**config.mk**
```make
export PLATFORM = asap7
export DESIGN_NAME = spi_fsm
export DESIGN_NICKNAME = d
export VERILOG_FILES = /design/src/rtl/spi_fsm_defs.sv /design/src/rtl/edge_counter.sv /design/src/rtl/spi_fsm.sv
export SDC_FILE = /design/constraint.sdc
export NUM_CORES = 1
export LEC_CHECK = 0
export BUFFER_PORTS_ARGS = -buffer_cell BUFx2_ASAP7_75t_R
export CORE_ASPECT_RATIO = 2
export CORE_MARGIN = 2
export CORE_UTILIZATION = 33
export CORNER = TC
export DETAILED_ROUTE_END_ITERATION = 12
export PLACE_DENSITY = 0.55
export REMOVE_ABC_BUFFERS = 1
export SLEW_MARGIN = 20
export SYNTH_ARGS = -nofsm -noshare
export SYNTH_HDL_FRONTEND = slang
export SYNTH_SLANG_ARGS = --single-unit
```
**constraint.sdc**
```tcl
# times in ps, capacitances in fF
create_clock -name clk -period 325 [get_ports clk]
set_input_delay 16.25 -clock clk [delete_from_list [all_inputs] [get_ports clk]]
set_output_delay 16.25 -clock clk [all_outputs]
set_load 5 [all_outputs]
```
**src/rtl/spi_fsm_defs.sv**
```systemverilog
// Shared definitions for the SPI memory transaction controller: state
// encodings, protocol constants and small state-classification helpers.
package spi_fsm_defs;

    // Protocol constants: 7 address bits + 1 R/W bit, then one data byte.
    localparam int   CMD_BITS  = 8;
    localparam int   DATA_BITS = 8;
    localparam logic RW_READ   = 1'b1;

    // 4-bit state encodings (kept as plain constants for legacy tools).
    localparam logic [3:0] ST_IDLE         = 4'd0;
    localparam logic [3:0] ST_GET_CMD      = 4'd1;
    localparam logic [3:0] ST_GOT_CMD      = 4'd2;
    localparam logic [3:0] ST_READ_WAIT    = 4'd3;
    localparam logic [3:0] ST_READ_LOAD    = 4'd4;
    localparam logic [3:0] ST_READ_SEND    = 4'd5;
    localparam logic [3:0] ST_WRITE_RECV   = 4'd6;
    localparam logic [3:0] ST_WRITE_COMMIT = 4'd7;
    localparam logic [3:0] ST_DONE         = 4'd8;

    // States in which an SCLK edge advances the edge counter.
    function automatic logic counting_state(input logic [3:0] st);
        logic r_is;
        case (st)
            ST_GET_CMD, ST_WRITE_RECV, ST_READ_SEND: r_is = 1'b1;
            default:                                 r_is = 1'b0;
        endcase
        return r_is;
    endfunction

    // States between the start of the command frame and the data commit;
    // a chip-select release here is a genuine abort.
    function automatic logic in_transaction(input logic [3:0] st);
        logic r_is;
        case (st)
            ST_GET_CMD, ST_GOT_CMD, ST_READ_WAIT, ST_READ_LOAD,
            ST_READ_SEND, ST_WRITE_RECV, ST_WRITE_COMMIT: r_is = 1'b1;
            default:                                       r_is = 1'b0;
        endcase
        return r_is;
    endfunction

endpackage

```
**src/rtl/edge_counter.sv**
```systemverilog
// Frame edge counter. Counts enable pulses, clears synchronously, and flags
// the pulse that brings the count up to the terminal value.
module edge_counter #(
    parameter int width = 4
) (
    input  logic             clk,
    input  logic             reset,
    input  logic             i_clear,
    input  logic             i_en,
    input  logic [width-1:0] i_term,
    output logic [width-1:0] o_count,
    output logic             o_hit
);

    logic [width-1:0] r_count;

    assign o_count = r_count;
    // Combinational so the FSM can leave the counting state on the very
    // edge that completes the frame.
    assign o_hit   = i_en && ((r_count + width'(1)) == i_term);

    // Count register: clear has priority over counting
    always_ff @(posedge clk or posedge reset) begin
        if (reset) begin
            r_count <= '0;
        end else if (i_clear) begin
            r_count <= '0;
        end else if (i_en) begin
            r_count <= r_count + width'(1);
        end else begin
            r_count <= r_count;
        end
    end

endmodule

```
**src/rtl/spi_fsm.sv**
```systemverilog
// SPI memory transaction controller. Sequences one command frame and one
// data frame per chip-select assertion and issues the datapath enables as
// registered Moore outputs.
// Optional feature: define SPI_FSM_ABORT_FLAG_EN to add the 'abort' pulse
// output (one cycle after chip select is released mid-transaction).
module spi_fsm
    import spi_fsm_defs::*;
#(
    parameter int cmdbits    = CMD_BITS,
    parameter int databits   = DATA_BITS,
    parameter int countwidth = 4
) (
    input  logic clk,
    input  logic reset,
    input  logic cs_n,
    input  logic sclk_pos,
    input  logic sclk_neg,
    input  logic rw_bit,
    output logic addr_we,
    output logic sr_we,
    output logic dm_we,
    output logic miso_bufe
`ifdef SPI_FSM_ABORT_FLAG_EN
    ,
    output logic abort
`endif
);

    localparam logic [countwidth-1:0] CMD_TERM  = countwidth'(cmdbits);
    localparam logic [countwidth-1:0] DATA_TERM = countwidth'(databits);

    logic [3:0]            r_state;
    logic [3:0]            w_next_state;
    logic                  w_cnt_en;
    logic                  w_clear;
    logic                  w_hit;
    logic                  w_count_bad;
    logic [countwidth-1:0] w_term;
    logic [countwidth-1:0] w_count;
    logic                  r_addr_we;
    logic                  r_sr_we;
    logic                  r_dm_we;
    logic                  r_miso_bufe;

    // Pick the SCLK edge polarity counted in this state and its frame length
    always_comb begin
        w_cnt_en = 1'b0;
        w_term   = CMD_TERM;
        case (r_state)
            ST_GET_CMD: begin
                w_cnt_en = sclk_pos;
                w_term   = CMD_TERM;
            end
            ST_WRITE_RECV: begin
                w_cnt_en = sclk_pos;
                w_term   = DATA_TERM;
            end
            ST_READ_SEND: begin
                w_cnt_en = sclk_neg;
                w_term   = DATA_TERM;
            end
            default: begin
                w_cnt_en = 1'b0;
                w_term   = CMD_TERM;
            end
        endcase
    end

    // A count at or beyond the frame length can only come from an upset;
    // treat it as an abort to the safe IDLE state.
    assign w_count_bad = counting_state(r_state) && (w_count >= w_term);

    // Next-state logic; chip-select release overrides every other transition
    always_comb begin
        w_next_state = r_state;
        if ((r_state != ST_IDLE) && cs_n) begin
            w_next_state = ST_IDLE;
        end else if (w_count_bad) begin
            w_next_state = ST_IDLE;
        end else begin
            case (r_state)
                ST_IDLE: begin
                    if (!cs_n) begin
                        w_next_state = ST_GET_CMD;
                    end else begin
                        w_next_state = ST_IDLE;
                    end
                end
                ST_GET_CMD: begin
                    if (w_hit) begin
                        w_next_state = ST_GOT_CMD;
                    end else begin
                        w_next_state = ST_GET_CMD;
                    end
                end
                ST_GOT_CMD: begin
                    if (rw_bit == RW_READ) begin
                        w_next_state = ST_READ_WAIT;
                    end else begin
                        w_next_state = ST_WRITE_RECV;
                    end
                end
                ST_READ_WAIT:    w_next_state = ST_READ_LOAD;
                ST_READ_LOAD:    w_next_state = ST_READ_SEND;
                ST_READ_SEND: begin
                    if (w_hit) begin
                        w_next_state = ST_DONE;
                    end else begin
                        w_next_state = ST_READ_SEND;
                    end
                end
                ST_WRITE_RECV: begin
                    if (w_hit) begin
                        w_next_state = ST_WRITE_COMMIT;
                    end else begin
                        w_next_state = ST_WRITE_RECV;
                    end
                end
                ST_WRITE_COMMIT: w_next_state = ST_DONE;
                ST_DONE:         w_next_state = ST_DONE;
                default:         w_next_state = ST_IDLE;
            endcase
        end
    end

    // Every state change starts the next frame (or an abort) from zero.
    assign w_clear = (w_next_state != r_state);

    edge_counter #(
        .width (countwidth)
    ) u_edge_counter (
        .clk     (clk),
        .reset   (reset),
        .i_clear (w_clear),
        .i_en    (w_cnt_en),
        .i_term  (w_term),
        .o_count (w_count),
        .o_hit   (w_hit)
    );

    // State register
    always_ff @(posedge clk or posedge reset) begin
        if (reset) begin
            r_state <= ST_IDLE;
        end else begin
            r_state <= w_next_state;
        end
    end

    // Enables decoded from the state being entered, so they coincide with r_state
    always_ff @(posedge clk or posedge reset) begin
        if (reset) begin
            r_addr_we   <= 1'b0;
            r_sr_we     <= 1'b0;
            r_dm_we     <= 1'b0;
            r_miso_bufe <= 1'b0;
        end else begin
            r_addr_we   <= (w_next_state == ST_GOT_CMD);
            r_sr_we     <= (w_next_state == ST_READ_LOAD);
            r_dm_we     <= (w_next_state == ST_WRITE_COMMIT);
            r_miso_bufe <= (w_next_state == ST_READ_SEND);
        end
    end

    assign addr_we   = r_addr_we;
    assign sr_we     = r_sr_we;
    assign dm_we     = r_dm_we;
    assign miso_bufe = r_miso_bufe;

`ifdef SPI_FSM_ABORT_FLAG_EN
    logic r_abort;

    // One-cycle pulse after chip select is seen released mid-transaction
    always_ff @(posedge clk or posedge reset) begin
        if (reset) begin
            r_abort <= 1'b0;
        end else begin
            r_abort <= cs_n && in_transaction(r_state);
        end
    end

    assign abort = r_abort;
`endif

endmodule

```
==> results of run 1 <==
==> per-stage QoR <==
step	instances	power (W)	util
2_1_floorplan	105	0.000116	-
3_3_place_gp	193	0.000139	0.425
3_5_place_dp	193	0.000139	0.425
4_1_cts	200	0.000177	0.442
5_1_grt	202	0.000185	0.446
6_report	202	0.000179	0.446
==> kinds of logic (layout without fill, tap and decap cells) <==
family / count (synthesis) / count (layout) / share of synthesized area
other cells: 1 / 12 / 0.00310
flops: 12 / 12 / 0.322
fa+ha+maj: 1 / 1 / 0.00930
simple gates: 37 / 37 / 0.252
compound gates: 25 / 25 / 0.218
xor+xnor: 4 / 4 / 0.0475
buf+inv: 22 / 45 / 0.148
==> report_power, final <==
group / total (W) / internal (W) / switching [W]
combinational: 0.000104 / 0.0000517 / 0.0000518
clock: 0.0000349 / 0.0000197 / 0.0000152
sequential: 0.0000408 / 0.0000346 / 0.00000620
==> worst min-delay path by stage <==
stage / slack (ps) / end
6_report: 8 / r_state[3]$_DFF_PP0_
5_1_grt: 6 / r_state[3]$_DFF_PP0_
4_1_cts: 7 / r_state[3]$_DFF_PP0_
3_5_place_dp: 44 / r_state[1]$_DFF_PP0_
3_3_place_gp: 44 / r_state[1]$_DFF_PP0_
2_1_floorplan: 20 / addr_we$_DFF_PP0_
==> what timing repair did <==
| action | in CTS | in global routing |
|---|---|---|
| pin swaps | 3 | 4 |
| setup buffers | 2 | 2 |
| setup endpoints to repair | 3 | 5 |
| hold buffers | 1 | 0 |
| hold endpoints to repair | 12 | 0 |
==> sequential cells by signal, indices dropped and copies added (netlist names) <==
register / cells
dm_we: 1
addr_we: 1
miso_bufe: 1
sr_we: 1
u_edge_counter.o_count: 4
r_state: 4
==> metal layers <==
metal / GRT usage / share of wire / routed length, um / vias to the layer above
M1: - / - / - / 403
M2: 0.0501 / 0.29 / 82 / 556
M3: 0.0787 / 0.63 / 182 / 47
M4: 0.00908 / 0.056 / 16 / 10
M5: 0.00902 / 0.021 / 6 / 0
M6: 0 / 0 / 0 / 0
M7: 0 / 0 / 0 / -
==> final cells by class <==
cell class	instances	area, um2
Sequential cell	12	4.55
Tap cell	66	1.92
Inverter	14	0.816
Timing Repair Buffer	27	2.39
Tie cell	12	0.525
Fill cell	228	22.4
Multi-Input combinational cell	67	7.44
Clock buffer	4	0.394
==> cell usage in the layout (no fill, tap or decap), types with 2 or more instances in the layout <==
cell and count:
AND2x2 9, BUFx2 13, AND3x1 6, AND4x1 2, OAI21x1 4, AOI21x1 3, OAI22x1 2, AO32x1 2
OR3x1 3, INVx1 9, XNOR2x1 2, OA211x2 5, BUFx6f 3, AND3x2 2, INVx5 2, OA21x2 3
DFFASRHQNx1 12, XNOR2x2 2, BUFx3 14, TIEHIx1 12, AND4x2 4, NAND2x1 7
==> worst reg2reg max path, stage delays in order, from the launching register on <==
cell and delay, ps:
DFFASRHQNx1 82, BUFx3 37, AND4x2 25, AO32x2 39, BUFx3 24, AND4x2 23
OAI22x1 14, OA21x2 29, AND4x2 36
==> reports/qor.csv, run 1 <==
metric,value,unit
crit_type,reg -> reg,
syn_area_per_cell,0.138,um2
postPlaceCellArea,17.2,um2
grt_pass1_vias,1005,
rows,33,
synth_top_area_frac,0.322,
drv_slew,0,
synthDistinctLibCells,37,
overflow,0,
synthTopCellsByArea,"DFFASRHQNx1, AND2x2, NAND2x1, BUFx6f, OA211x2",
start_util,0.349,
cts_tree,done,
period_minus_slack,325,ps
synth_most_common_cell,DFFASRHQNx1,
crit_end,u_edge_counter.o_count[2]$_DFFE_PP0P_,
worstPathRequired,349,ps
power_density,9940,nW/um2
synth_seq_cells,12,
synthesis.area,14.1,um2
dp_hpwl,238,um
path_clk_slew,24,ps
skew,3.18,ps
ctsHtreeMaxLevel,1,
hold_class,in -> reg,
area_delta_synth_final,27.8,%
wirelength,287,um
setup_violations,1,
reg2reg_depth,8,
synth_flop_cell,DFFASRHQNx1,
min_from,cs_n,
critPathArrivalTime,350,ps
async_flop_share,1.00,
clockRootBuffer,BUFx2,
place_ws,-3.83,ps
place.gp.congestion,0.519,
timing.rr.start,r_state[0]$_DFF_PP0_,
cts_resized,0,
drc,0,
fp.dieW,8.62,um
die-area,114,um2
outcome,finished with violations,
io_pins,10,
core_area,40.4,um2
die_y,13.2,um
worst_path_dominant_cell_family,flip-flops,
insertion_delay,42,ps
critPathSlowestCell,DFFASRHQNx1,
yosys-top-cells-count,"DFFASRHQNx1, AND2x2, INVx1, NAND2x1, AND3x1",
crit_fanout,5,
layout_setup_ws,-0.343,ps
syn_inst,102,
antenna_cells,0,
grt_max_degree,13,
hold_viol_final,0,
grt_pass1_wl,467,um
max_slew_margin,0.673,
startpoint_type,register,
max_freq,3.07,GHz
fin_crit_sh,1.00,
tightestPinTransition,105,ps
whs_path_depth,3,
maxCapViolCount,0,
violations,setup timing,
drtIter0Drc,6,
whs,7.76,ps
grt_use_total,0.0311,
rrSetupSlack,-0.3,ps
crit_cells,8,
r2r_end,u_edge_counter.o_count[2]$_DFFE_PP0P_,
crit_top_cell,AND4x2,
layout-drive-gt1-share,0.500,
first_pass_iters,4,
p_leak,15.4,nW
cts.sinks,12,
routedWlPerCell,1.42,um
max_stage_delay,82,ps
synth_top_cell_by_area,DFFASRHQNx1,
rsz0062_at_grt,yes,
fin_nets,143,
final_area,18.0,um2
cts_buffers,3,
crit_start,r_state[0]$_DFF_PP0_,
worst-path-buf-inv,2,
cts_buffer_depth,2,
ant_nets,0,
ys_seq_area_frac,0.322,
vias,1016,
port_buffers,9,
ir_drop,0.00243,V
crit_path_end_kind,register,
setup_tns,-0.343,ps
cp_cell_sequence,BUFx3 > AND4x2 > AO32x2 > BUFx3 > AND4x2 > OAI22x1 > OA21x2 > AND4x2,
ys_warn_count,1,
vias_per_cell,5.03,
(Power assumes the default switching activity.)
==> inputs of run 2 (changes only) <==
- CORE_MARGIN: 2 -> 1
- CTS_BUF_LIST: unset -> BUFx16f_ASAP7_75t_R
==> run 2 against run 1 <==
Net effect: the run now ends clean; sequential share of layout area shrank 1.2 points; sequential power shrank 4.9%; count of clock-buffer cells in the layout shrank 1; combinational power grew 7%; largest power group unchanged.
==> reports/qor.csv, run 2 (synthesis results as in run 1) <==
metric,value,unit
outcome,"complete, no violations",
final_area,18.9,um2
worstPathRequired,341,ps
io_pins,10,
grt_use_total,0.0505,
switching_power,0.0000777,W
mostFrequentLayoutCells,"BUFx3, DFFASRHQNx1, TIEHIx1",
routedWlPerCell,1.37,um
drtIter0Drc,10,
drc,0,
period_minus_slack,324,ps
die_y,11.2,um
cts.sinks,12,
grt_max_degree,13,
power,0.000232,W
setup_violations,0,
grt_pass1_wl,464,um
p_sw_frac,0.335,
ir_drop,0.00498,V
place.gp.congestion,0.485,
p_seq_frac,0.168,
postPlaceCellArea,17.5,um2
clockRootBuffer,BUFx16f,
pwr-share-clk,0.355,
dp_hpwl,238,um
cts_buffers,3,
fillers,220,
ant_nets,0,
crit_path_end_kind,register,
vias,1055,
port_buffers,9,
path_clk_slew,8,ps
cts-hold-fix-buffers,0,
power_density,12200,nW/um2
startpoint_type,register,
p_leak,17.1,nW
first_pass_iters,3,
internal_power,0.000154,W
ctsHtreeMaxLevel,1,
die-area,74.5,um2
start_util,0.345,
core_area,40.9,um2
crit_type,reg -> reg,
dp_cells,197,
tightestPinTransition,102,ps
max_freq,3.08,GHz
maxCapViolCount,0,
final_common_cell,BUFx3,
area_delta_synth_final,34.1,%
rows,33,
insertion_delay,35,ps
hold_class,in -> async,
grt-busiest-layer,M3,
critPathArrivalTime,340,ps
fp.dieW,6.62,um
fin_crit_sh,0.998,
layout-drive-gt1-share,0.504,
p_comb_frac,0.478,
hold_viol_final,0,
wirelength,278,um
setup_tns,0,ps
use_m3,0.131,
cts_buffer_depth,2,
final_cells,203,
antenna_cells,0,
grt_pass1_vias,1028,
fin_nets,145,
rsz0062_at_grt,yes,
m4_usage,0.0104,
cts_tree,done,
vias_per_cell,5.20,
skew,1.18,ps
overflow,0,
grt_util_m2,0.0827,
max_slew_margin,0.681,
drv_slew,0,
crit_fanout,8,
run 2: cell type report:
cell class              instances  area (um2)  share of cell area
inverters                      14       0.831              0.0439
tie cells                      12       0.525              0.0277
multi-input cells              67        7.44               0.393
flip-flops and latches         12        4.55               0.240
clock buffers                   3       0.962              0.0508
well taps                      66        1.92               0.102
repair buffers                 29        2.70               0.143
run 2: worst paths after layout:
| kind | start | end | slack [ps] | depth (start not counted) |
|---|---|---|---|---|
| worst max register to register | r_state[1]$_DFF_PP0_ | u_edge_counter.o_count[2]$_DFFE_PP0P_ | 0.5 | 8 |
| worst min-delay path | reset | r_state[0]$_DFF_PP0_ | 5 | 2 |
| min in group clk | cs_n | r_state[3]$_DFF_PP0_ | 20 | 3 |
| max in group asynchronous | reset | sr_we$_DFF_PP0_ | 300 | 2 |
| worst max-delay path | r_state[1]$_DFF_PP0_ | u_edge_counter.o_count[2]$_DFFE_PP0P_ | 0.5 | 8 |
| worst min register to register | u_edge_counter.o_count[2]$_DFFE_PP0P_ | u_edge_counter.o_count[2]$_DFFE_PP0P_ | 76 | 2 |
run 2: worst max-delay path, stage by stage, from the launching register on:
cell and delay, ps:
DFFASRHQNx1 74, BUFx6f 33, INVx5 8, AND4x2 39
AO32x2 33, AO32x1 33, XNOR2x1 26, AND2x4 22
AND4x2 34
run 2: stage by stage:
step	hold slack, ps	util	setup WS [ps]
after floorplan	19.9	-	-25.4
after global placement	42.9	0.428	-11.6
after detailed placement	43.5	0.428	-11.5
after CTS	6.17	0.461	-0.418
after global routing	8.50	0.463	-6.02
final	4.59	0.463	0.525
run 2: layer usage:
layer  part of all wire  wire [um]
M3                 0.64        179
M4                0.061         17
M2                 0.26         73
M7                    0          0
M6                    0          0
M5                0.025          7
run 2: timing repair:
item,in CTS,in global routing
pin swaps,3,4
hold endpoints to repair,0,0
setup buffers,3,0
gates cloned,0,0
setup endpoints to repair,5,5
resized for setup,2,2
run 2: power groups by stage:
| stage | Sequential (W) | Clock [W] | Combinational, W |
|---|---|---|---|
| 6_report | 0.0000388 | 0.0000823 | 0.000111 |
| 5_1_grt | 0.0000392 | 0.0000847 | 0.000116 |
| 4_1_cts | 0.0000389 | 0.0000831 | 0.000109 |
| 3_5_place_dp | 0.0000426 | 0 | 0.0000991 |
| 3_3_place_gp | 0.0000427 | 0 | 0.0000989 |
| 2_1_floorplan | 0.0000455 | 0 | 0.0000708 |
==> inputs of run 3 (changes only) <==
- SYNTH_HIERARCHICAL: unset -> 1
- SYNTH_MINIMUM_KEEP_SIZE: unset -> 0
==> run 3 against run 2 <==
Net effect: the flow now finishes with violations (setup timing); first-iteration DRC count fell by 20%; non-clock buffer count rose by 3; critical path depth rose by 4; die area fell by 7.9%; clock skew fell by 0.15 ps; final cell count rose by 2.5%; count of clock-buffer cells in the layout did not move; utilization rose by 2.9 points; wire length fell by 29%; synthesized cell count fell by 2.9%; synthesized area fell by 10%; worst setup slack got worse by 61 ps.
==> reports/qor.csv, run 3 <==
metric,value,unit
antenna_cells,0,
vias_per_cell,4.24,
vias,882,
clockRootBuffer,BUFx16f,
synth_top_area_frac,0.359,
overflow,0,
drc,0,
crit_path_end_kind,register,
grt_pass1_wl,349,um
dp_hpwl,174,um
fillers,220,
async_flop_share,1.00,
ctsHtreeMaxLevel,1,
p_leak,16.0,nW
syn_area_per_cell,0.128,um2
path_clk_slew,8,ps
startpoint_type,register,
synthesis.area,12.7,um2
port_buffers,9,
rows,32,
setup_tns,-229,ps
die-area,68.6,um2
area_delta_synth_final,45.1,%
postPlaceCellArea,16.9,um2
core_area,37.3,um2
ant_nets,0,
power_density,12900,nW/um2
rsz0062_at_grt,yes,
reg2reg_depth,12,
synthDistinctLibCells,28,
violations,setup timing,
ir_drop,0.00664,V
crit_type,reg -> reg,
layout-drive-gt1-share,0.451,
synth_flop_cell,DFFASRHQNx1,
final_common_cell,BUFx3,
max_freq,2.59,GHz
routedWlPerCell,0.947,um
wirelength,197,um
grt_max_degree,11,
max_slew_margin,0.803,
skew,1.03,ps
ys_seq_area_frac,0.359,
ys_warn_count,33,
insertion_delay,35,ps
start_util,0.339,
critPathArrivalTime,403,ps
maxCapViolCount,0,
io_pins,10,
setup_violations,4,
tightestPinTransition,62.9,ps
hold_viol_final,0,
place_ws,-70.0,ps
fin_crit_sh,1.19,
synth_seq_cells,12,
period_minus_slack,386,ps
cts_tree,done,
crit_fanout,4,
final_area,18.4,um2
synthTopCellsByArea,"DFFASRHQNx1, AND2x2, AND3x1, XNOR2x2, INVx1",
fin_nets,151,
cts.sinks,12,
first_pass_iters,2,
worstPathRequired,342,ps
synth_top_cell_by_area,DFFASRHQNx1,
hold_class,in -> async,
drv_slew,0,
drtIter0Drc,8,
mostFrequentLayoutCells,"BUFx3, INVx1, TIEHIx1",
outcome,finished with violations,
yosys-top-cells-count,"INVx1, DFFASRHQNx1, AND2x2, AND3x1",
synth_most_common_cell,INVx1,
place.gp.congestion,0.538,
die_y,10.8,um
grt_pass1_vias,857,
syn_inst,99,
layout_setup_ws,-60.8,ps
cts_buffer_depth,2,
grt_use_total,0.0412,
fp.dieW,6.38,um
cts_buffers,3,
[run 3: cell count changes after synthesis, sizes merged, moves of 3 or more]
cell,previous run,this run
XNOR2,4,7
NAND2,7,2
AO32,3,0
INV,14,18
BUF,8,5
AND4,6,2
AOI21,3,0
NOR2,1,4
AND3,8,11
AO21,2,6
[run 3: critical path, cell delays in order (launching register included)]
cell and delay (ps):
DFFASRHQNx1 64, AND2x2 29, AO21x1 21, AND3x1 17, OA21x2 26, AND3x4 26
OAI21x1 17, OA211x2 32, AND2x4 21, XNOR2x2 33, OR5x1 42, INVx2 14
AND3x1 25
[run 3: power by group]
group	internal, W	switching (W)	leakage, nW	total (W)
clock	0.0000645	0.0000203	1.59	0.0000847
combinational	0.0000585	0.0000505	12.7	0.000109
sequential	0.0000375	0.00000479	1.75	0.0000423
total	0.000160	0.0000756	16.0	0.000236
[run 3: area by class of cell]
cell class,count,area [um2],share of cell area
clock buffer,3,0.962,0.0524
tie,17,0.744,0.0405
clock inverter,1,0.0583,0.00318
multi-input combinational,61,6.72,0.366
inverter,18,0.802,0.0437
timing repair buffer,32,2.65,0.145
sequential,12,4.55,0.248
tap,64,1.87,0.102
[run 3: worst paths after layout]
path                                       from  slack, ps                               endpoint
setup / recovery           r_state[2]$_DFF_PP0_        -61  u_edge_counter/o_count[2]$_DFFE_PP0P_
min in group clk                         rw_bit         45                   r_state[0]$_DFF_PP0_
setup reg to reg           r_state[2]$_DFF_PP0_        -61  u_edge_counter/o_count[2]$_DFFE_PP0P_
hold / removal                            reset          4  u_edge_counter/o_count[3]$_DFFE_PP0P_
max in group asynchronous                 reset        296                        sr_we$_DFF_PP0_
hold reg to reg            r_state[1]$_DFF_PP0_        100                      addr_we$_DFF_PP0_
[run 3: metal layers]
metal,global-route usage,wire length (um)
M6,0,0
M3,0.0834,104
M5,0.0222,5
M7,0,0
M4,0.0157,11
M2,0.0803,76
[run 3: cell families (layout without fill, tap and decap cells)]
group	Yosys count	count (layout)	synth area share
AO/OA/AOI/OAI	17	17	0.144
XOR/XNOR	8	8	0.104
adder cells (fa/ha/maj)	1	1	0.0104
buffers and inverters	23	54	0.112
flip-flops	12	12	0.359
other	3	17	0.0104
AND/OR/NAND/NOR	35	35	0.260
[run 3: metrics by stage]
step | total power, W | hold slack (ps) | cells | utilization
2_1_floorplan | 0.000119 | 3.70 | 108 | -
3_3_place_gp | 0.000148 | 24.0 | 201 | 0.453
3_5_place_dp | 0.000148 | 24.4 | 201 | 0.453
4_1_cts | 0.000238 | 4.10 | 208 | 0.492
5_1_grt | 0.000245 | 5.85 | 208 | 0.492
6_report | 0.000236 | 3.91 | 208 | 0.492
[run 3: what timing repair did]
item | in CTS | in global routing
cloned | 0 | 0
gates resized for setup | 3 | 0
endpoints found under the hold margin | 12 | 0
hold buffers | 1 | 0
setup endpoints to repair | 4 | 4
pin swaps | 8 | 3
setup buffers | 2 | 0
